## src/rtl/coef_writer.sv

```systemverilog
// Coefficient RAM writer: streams valid/ready words into consecutive RAM
// addresses, reporting completion and framing errors for each load.
module coef_writer #(
  parameter int unsigned DATA_WIDTH = 16,
  parameter int unsigned ADDR_WIDTH = 5,
  parameter int unsigned NUM_TAPS   = 32
) (
  input  logic                  clk_i,
  input  logic                  arstn_i,
  input  logic                  start_i,
  input  logic [DATA_WIDTH-1:0] s_data_i,
  input  logic                  s_valid_i,
  input  logic                  s_last_i,
  output logic                  s_ready_o,
  output logic                  wr_en_o,
  output logic [ADDR_WIDTH-1:0] wr_addr_o,
  output logic [DATA_WIDTH-1:0] wr_data_o,
  output logic                  busy_o,
  output logic                  done_o,
  output logic                  err_o,
  output logic [ADDR_WIDTH:0]   count_o
);

  localparam int unsigned CNT_WIDTH = ADDR_WIDTH + 1;
  localparam logic [ADDR_WIDTH-1:0] LAST_IDX = ADDR_WIDTH'(NUM_TAPS - 1);

  localparam logic [0:0] S_IDLE = 1'b0;
  localparam logic [0:0] S_LOAD = 1'b1;

  logic [0:0]            r_state;
  logic [0:0]            w_state_nxt;
  logic [ADDR_WIDTH-1:0] r_addr;
  logic                  r_wr_en;
  logic [ADDR_WIDTH-1:0] r_wr_addr;
  logic [DATA_WIDTH-1:0] r_wr_data;
  logic                  r_done;
  logic                  r_err;
  logic [CNT_WIDTH-1:0]  r_count;

  logic w_in_load;
  logic w_start;
  logic w_accept;
  logic w_at_last;
  logic w_final;
  logic w_bad;

  // Handshake and termination decode; ready comes from the state register only.
  always_comb begin
    w_in_load   = (r_state == S_LOAD);
    w_start     = (r_state == S_IDLE) & start_i;
    w_accept    = w_in_load & s_valid_i;
    w_at_last   = (r_addr == LAST_IDX);
    w_final     = w_accept & (w_at_last | s_last_i);
    w_bad       = w_accept & (w_at_last ^ s_last_i);
    w_state_nxt = r_state;
    case (r_state)
      S_IDLE:  if (start_i) w_state_nxt = S_LOAD;
      S_LOAD:  if (w_final) w_state_nxt = S_IDLE;
      default: w_state_nxt = S_IDLE;
    endcase
  end

  always_ff @(posedge clk_i or negedge arstn_i) begin
    if (!arstn_i) begin
      r_state <= S_IDLE;
    end else begin
      r_state <= w_state_nxt;
    end
  end

  // Write port, address walk and load status.
  always_ff @(posedge clk_i or negedge arstn_i) begin
    if (!arstn_i) begin
      r_addr    <= '0;
      r_wr_en   <= 1'b0;
      r_wr_addr <= '0;
      r_wr_data <= '0;
      r_done    <= 1'b0;
      r_err     <= 1'b0;
      r_count   <= '0;
    end else begin
      r_wr_en <= w_accept;
      r_done  <= w_final;
      if (w_start) begin
        r_addr  <= '0;
        r_err   <= 1'b0;
        r_count <= '0;
      end else if (w_accept) begin
        r_wr_addr <= r_addr;
        r_wr_data <= s_data_i;
        r_count   <= r_count + CNT_WIDTH'(1);
        // The address parks on the last tap so it never wraps.
        if (!w_final) r_addr <= r_addr + ADDR_WIDTH'(1);
        if (w_bad) r_err <= 1'b1;
      end
    end
  end

  assign s_ready_o = w_in_load;
  assign busy_o    = w_in_load;
  assign wr_en_o   = r_wr_en;
  assign wr_addr_o = r_wr_addr;
  assign wr_data_o = r_wr_data;
  assign done_o    = r_done;
  assign err_o     = r_err;
  assign count_o   = r_count;

endmodule

```

## config.mk

```make
export PLATFORM = asap7
export DESIGN_NAME = coef_writer
export DESIGN_NICKNAME = d
export VERILOG_FILES = /design/src/rtl/coef_writer.sv
export SDC_FILE = /design/constraint.sdc
export NUM_CORES = 1
export LEC_CHECK = 0
export BUFFER_PORTS_ARGS = -buffer_cell BUFx2_ASAP7_75t_R
export CAP_MARGIN = 30
export CORE_MARGIN = 0.5
export CORE_UTILIZATION = 48
export CORNER = BC
export DETAILED_ROUTE_END_ITERATION = 8
export GPL_TIMING_DRIVEN = 1
export PLACE_DENSITY = 0.72
export SLEW_MARGIN = 20
export SYNTH_ARGS = -nofsm -noshare
export SYNTH_HDL_FRONTEND = slang
export SYNTH_SLANG_ARGS = --single-unit
```

## constraint.sdc

```tcl
# times in ps, capacitances in fF
create_clock -name clk_i -period 220 [get_ports clk_i]
set_input_delay 44 -clock clk_i [delete_from_list [all_inputs] [get_ports clk_i]]
set_output_delay 44 -clock clk_i [all_outputs]
set_load 2 [all_outputs]
```

==> flow_summary.toml, run 1 <==
[outcome]
status = "complete, no violations"

[sta]
fin_worst_skew_ps = 3.077
finalCritPeriodShare = 0.9214
worstMarginPinSlew_ps = 116.3
tns_ps = 0
slew_violations = 0
fin_crit_ps = 202.7
fmax_ghz = 4.933
rsz0062_at_grt = "false"
hold_viol = 0
slew_headroom = 0.6367
setup-violations-final = 0

[power]
seqPwrFrac = 0.430
switching_share = 0.3344
power.internal_mw = 0.4405
power_switching_mw = 0.2214
p_clk_frac = 0.222
ir_drop_v = 0.004029
p_leak_nw = 14.69
pwr-share-comb = 0.348
power.density_nw_per_um2 = 20480

[cts]
postCtsSetupRepairBufs = 0
cts-hold-fix-buffers = 0
numCtsBuffers = 5
htree_levels = 2
cts_resized = 0
clock-sinks = 36
root_buffer = "BUFx2"
cts_tree = "done"
cts_buffer_depth = 2
clock_latency_ps = 38
clk_pin_slew_worst_paths_ps = 23

[global_routing]
grt_max_degree = 37
grtUsageTotal = 0.08873
grt_pass1_vias = 1721
grt-ovfl-total = 0
grt_pass1_wl_um = 752

[detailed_routing]
drtIter0Drc = 43
detail_route.wl_per_cell_um = 1.495
first_pass_iters = 2
drtAntennaViolNets = 0
vias_per_cell = 6.070
vias = 1912
drt-total-wl_um = 471
drc = 0

[logic_synthesis]
synthesis.area_um2 = 25.24
synth_top_cell_by_area = "DFFASRHQNx1"
yosys_warnings = 1
postSynthCellCount = 175
synth_area_leaders = "DFFASRHQNx1, AO21x1, AND3x1"
synth_top_area_frac = 0.5407
synth.avg_cell_area_um2 = 0.1442
yosysUniqueCellTypes = 30
seq_area_frac_synth = 0.5407
ys_ff_latch = 36

[placement]
place_congestion = 0.5136
dp_hpwl_um = 334.4
placed_cells = 308
io_buffers = 52

[die]
io_pins = 53
rows = 26
start_util = 0.5006
die_x_um = 8.251
die_height_um = 8.251
coreArea_um2 = 50.42
die_area_um2 = 68.08

[layout]
drive_gt1_frac = 0.3422
area_growth_pct = 28.08
antennaDiodeCount = 0
stdcell_count = 315
fill_cells = 311
fin_nets = 284

[job]
maxCapViolations = 0

[critical_path]
crit_path_end_kind = "primary output"
rrSetupSlack_ps = 49
startpoint = "busy_o"
worstPathArrival_ps = 159
rr_endpoint = "count_o[4]"
crit_type = "register to primary output"
critPathLaunchType = "register"
reg2reg_from = "busy_o"
worstPathMaxFanout = 23
cp.required_ps = 176
ff2ff_path_depth = 4

[min_path]
min-delay-start = "start_i"
hold_end = "busy_o"
hp-class = "primary input to register"
holdPathStages = 2
==> synthesized netlist by cell type (all sizes together) <==
| cell type | number |
|---|---|
| AOI211 | 1 |
| OAI21 | 1 |
| AND4 | 1 |
| OA21 | 7 |
| OA211 | 2 |
| BUF | 10 |
| OR5 | 3 |
| NOR2 | 2 |
| AO21 | 21 |
| AND5 | 3 |
| AND3 | 20 |
| NAND2 | 4 |
| TIEHI | 1 |
| INV | 40 |
| AO32 | 4 |
| AO221 | 1 |
| DFFASRHQN | 36 |
| AND2 | 2 |
| OR3 | 9 |
| XNOR2 | 3 |
| OR4 | 3 |
| OR2 | 1 |
==> worst max-delay path, stage by stage (launching register included) <==
cell and delay, ps:
DFFASRHQNx1 53, INVx2 14, BUFx3 29, BUFx2 22
==> registers in the layout, indices dropped and copies added, names as in the netlist <==
name       cells
busy_o         1
wr_data_o     16
count_o        6
err_o          1
wr_addr_o      5
r_addr         5
wr_en_o        1
done_o         1
==> placed cells by master (no fill, tap or decap) <==
master       instances
BUFx2               57
INVx1               37
DFFASRHQNx1         36
TIEHIx1             36
AO21x1              21
AND3x1              20
OA21x2               7
OR3x4                5
AO32x1               4
BUFx3                4
NAND2x1              3
AND5x1               3
OR4x1                3
XNOR2x2              3
INVx2                2
OR5x1                2
OA211x2              2
OR3x2                2
NOR2x1               2
OR3x1                2
AND2x2               2
BUFx8                2
NAND2x2              1
INVx3                1
AOI211x1             1
OR2x2                1
OR5x2                1
OAI21x1              1
AND4x1               1
AO221x1              1
==> power groups by stage <==
stage / registers [mW] / logic, mW / clock network (mW)
3_3_place_gp: 0.290 / 0.229 / 0
5_1_grt: 0.287 / 0.240 / 0.157
2_1_floorplan: 0.287 / 0.164 / 0
3_5_place_dp: 0.291 / 0.230 / 0
4_1_cts: 0.284 / 0.231 / 0.149
6_report: 0.285 / 0.230 / 0.147
==> kinds of logic (layout without fill, tap and decap cells) <==
family / after synthesis / after routing / synth area share
flip-flops: 36 / 36 / 0.5407
AO/OA/AOI/OAI: 37 / 37 / 0.1462
buffers and inverters: 50 / 103 / 0.1040
XOR/XNOR: 3 / 3 / 0.01906
AND/OR/NAND/NOR: 48 / 48 / 0.1883
other: 1 / 36 / 0.001733
==> routing by layer <==
| metal | global-route usage | wire (um) |
|---|---|---|
| M6 | 0 | 0 |
| M5 | 0.03226 | 21 |
| M2 | 0.2026 | 171 |
| M4 | 0.03140 | 49 |
| M3 | 0.1702 | 228 |
| M7 | 0 | 0 |
==> per-stage QoR <==
stage,setup WS (ps),cell area [um2],hold WS [ps],power (mW),util
6_report,17.28,32.32,20.20,0.6619,0.6411
5_1_grt,11.75,32.32,17.77,0.6835,0.6411
4_1_cts,17.90,32.32,19.62,0.6647,0.6411
3_5_place_dp,48.33,31.61,45.77,0.5206,0.6270
3_3_place_gp,49.42,31.61,45.97,0.5192,0.6270
2_1_floorplan,62.81,26.77,27.10,0.4508,-
==> area by class of cell <==
| cell class | count | area (um2) | area share |
|---|---|---|---|
| Sequential cell | 36 | 13.65 | 0.4222 |
| Multi-Input combinational cell | 88 | 8.923 | 0.2760 |
| Timing Repair Buffer | 56 | 4.141 | 0.1281 |
| Inverter | 40 | 1.808 | 0.05593 |
| Tie cell | 36 | 1.575 | 0.04871 |
| Tap cell | 52 | 1.516 | 0.04691 |
| Clock buffer | 7 | 0.7144 | 0.02210 |
==> worst max path at each step <==
stage	end	slack (ps)
2_1_floorplan	busy_o	63
3_3_place_gp	count_o[4]	49
3_5_place_dp	count_o[4]	48
4_1_cts	s_ready_o	18
5_1_grt	s_ready_o	12
6_report	busy_o	17
(Power assumes the default switching activity.)
==> run 2, diff against run 1 <==
MAX_ROUTING_LAYER = M5   (was default)
==> run 2 against run 1 <==
Effect of this change: final cell count grew 0.32%; flip-flop and latch count is the same; sequential share of layout area is essentially flat; die area is the same; global-route usage grew 2.7 points; first-iteration DRC count shrank 2.3%; non-clock buffer count is the same; clock power shrank 6%; utilization shrank 0.058 points; largest cell class unchanged.
==> flow_summary.toml, run 2 (synthesis gave the netlist of run 1 again) <==
[detailed_routing]
first_pass_iters = 3
vias_per_cell = 6.038
drc = 0
drtIter0Drc = 42
drt-total-wl_um = 462
vias = 1908
detail_route.wl_per_cell_um = 1.462
drtAntennaViolNets = 0

[layout]
final_cell_mix = "BUFx2, INVx1, DFFASRHQNx1, TIEHIx1, AO21x1"
area_growth_pct = 27.96
fin_area_um2 = 32.29
utilization = 0.6405
antennaDiodeCount = 0
drive_gt1_frac = 0.3447
stdcell_count = 316
fin_nets = 284
final_common_cell = "BUFx2"
largest_register_ffs = 16

[min_path]
hp-class = "primary input to register"

[die]
start_util = 0.5006
coreArea_um2 = 50.42
die_height_um = 8.251
die_x_um = 8.251
die_area_um2 = 68.08
rows = 26
io_pins = 53

[cts]
cts_resized = 0
htree_levels = 2
root_buffer = "BUFx2"
cts_buffer_depth = 2
cts-hold-fix-buffers = 0
numCtsBuffers = 5
clk_pin_slew_worst_paths_ps = 22
postCtsSetupRepairBufs = 0
clock_latency_ps = 37
clock-sinks = 36
cts_tree = "done"

[sta]
fmax_ghz = 4.951
setup-violations-final = 0
worstMarginPinSlew_ps = 118.6
fin_worst_skew_ps = 3.189
hold_viol = 0
tns_ps = 0
slew_headroom = 0.6294
rsz0062_at_grt = "false"
finalCritPeriodShare = 0.9181
slew_violations = 0
fin_crit_ps = 202.0
setup_ws_ps = 18.02
holdWs_ps = 21.11

[global_routing]
grt_max_degree = 37
grtUsageTotal = 0.1160
grt_pass1_wl_um = 760
grt_pass1_vias = 1779
grt-ovfl-total = 0

[placement]
post-place-ws_ps = 48.30
placed_cells = 308
placed_cell_area_um2 = 31.61
dp_hpwl_um = 330.9
io_buffers = 52
place_congestion = 0.5337

[power]
ir_drop_v = 0.003529
power.density_nw_per_um2 = 20210
power.total_mw = 0.6527
p_leak_nw = 14.63

[critical_path]
crit_type = "register to primary output"
worstPathArrival_ps = 158
cp.required_ps = 176
worstPathMaxFanout = 23
rrSetupSlack_ps = 50
cp-endpoint = "s_ready_o"
startpoint = "busy_o"
critPathLaunchType = "register"
reg2reg_from = "busy_o"
crit_path_end_kind = "primary output"
rr_endpoint = "count_o[4]"
ff2ff_path_depth = 4

[outcome]
status = "complete, no violations"

[job]
maxCapViolations = 0
run 2: where the power goes:
part | total (mW) | internal [mW] | switching, mW
clock network | 0.138 | 0.0625 | 0.0760
logic | 0.230 | 0.112 | 0.118
registers | 0.284 | 0.257 | 0.0275
run 2: area by class of cell:
type	instances	area [um2]
Timing Repair Buffer	56	4.141
Tap cell	52	1.516
Inverter	40	1.808
Multi-Input combinational cell	88	8.923
Tie cell	36	1.575
Fill cell	301	18.12
Sequential cell	36	13.65
Clock buffer	8	0.6853
run 2: how the worst min path moves through the flow:
stage	from	end	slack (ps)	cells past startpoint
floorplan	arstn_i	busy_o	27	0
global placement	count_o[5]	count_o[5]	46	1
global route	start_i	busy_o	19	2
CTS	start_i	busy_o	20	2
detailed placement	count_o[5]	count_o[5]	46	1
finish	start_i	busy_o	21	2
run 2: worst max-delay path, stage by stage, from the launching register on:
cell and delay, ps:
DFFASRHQNx1 53, INVx2 14, BUFx3 29, BUFx2 22
run 2: per-layer routing:
metal  part of all wire  up-vias  global-route usage  wire length [um]
M1                    -      718                   -                 -
M2                 0.38     1035              0.2021               174
M3                 0.48      120              0.1679               220
M4                0.089       35             0.03264                41
M5                0.054        0             0.03806                25
M6                    0        0                   -                 0
M7                    0        -                   -                 0
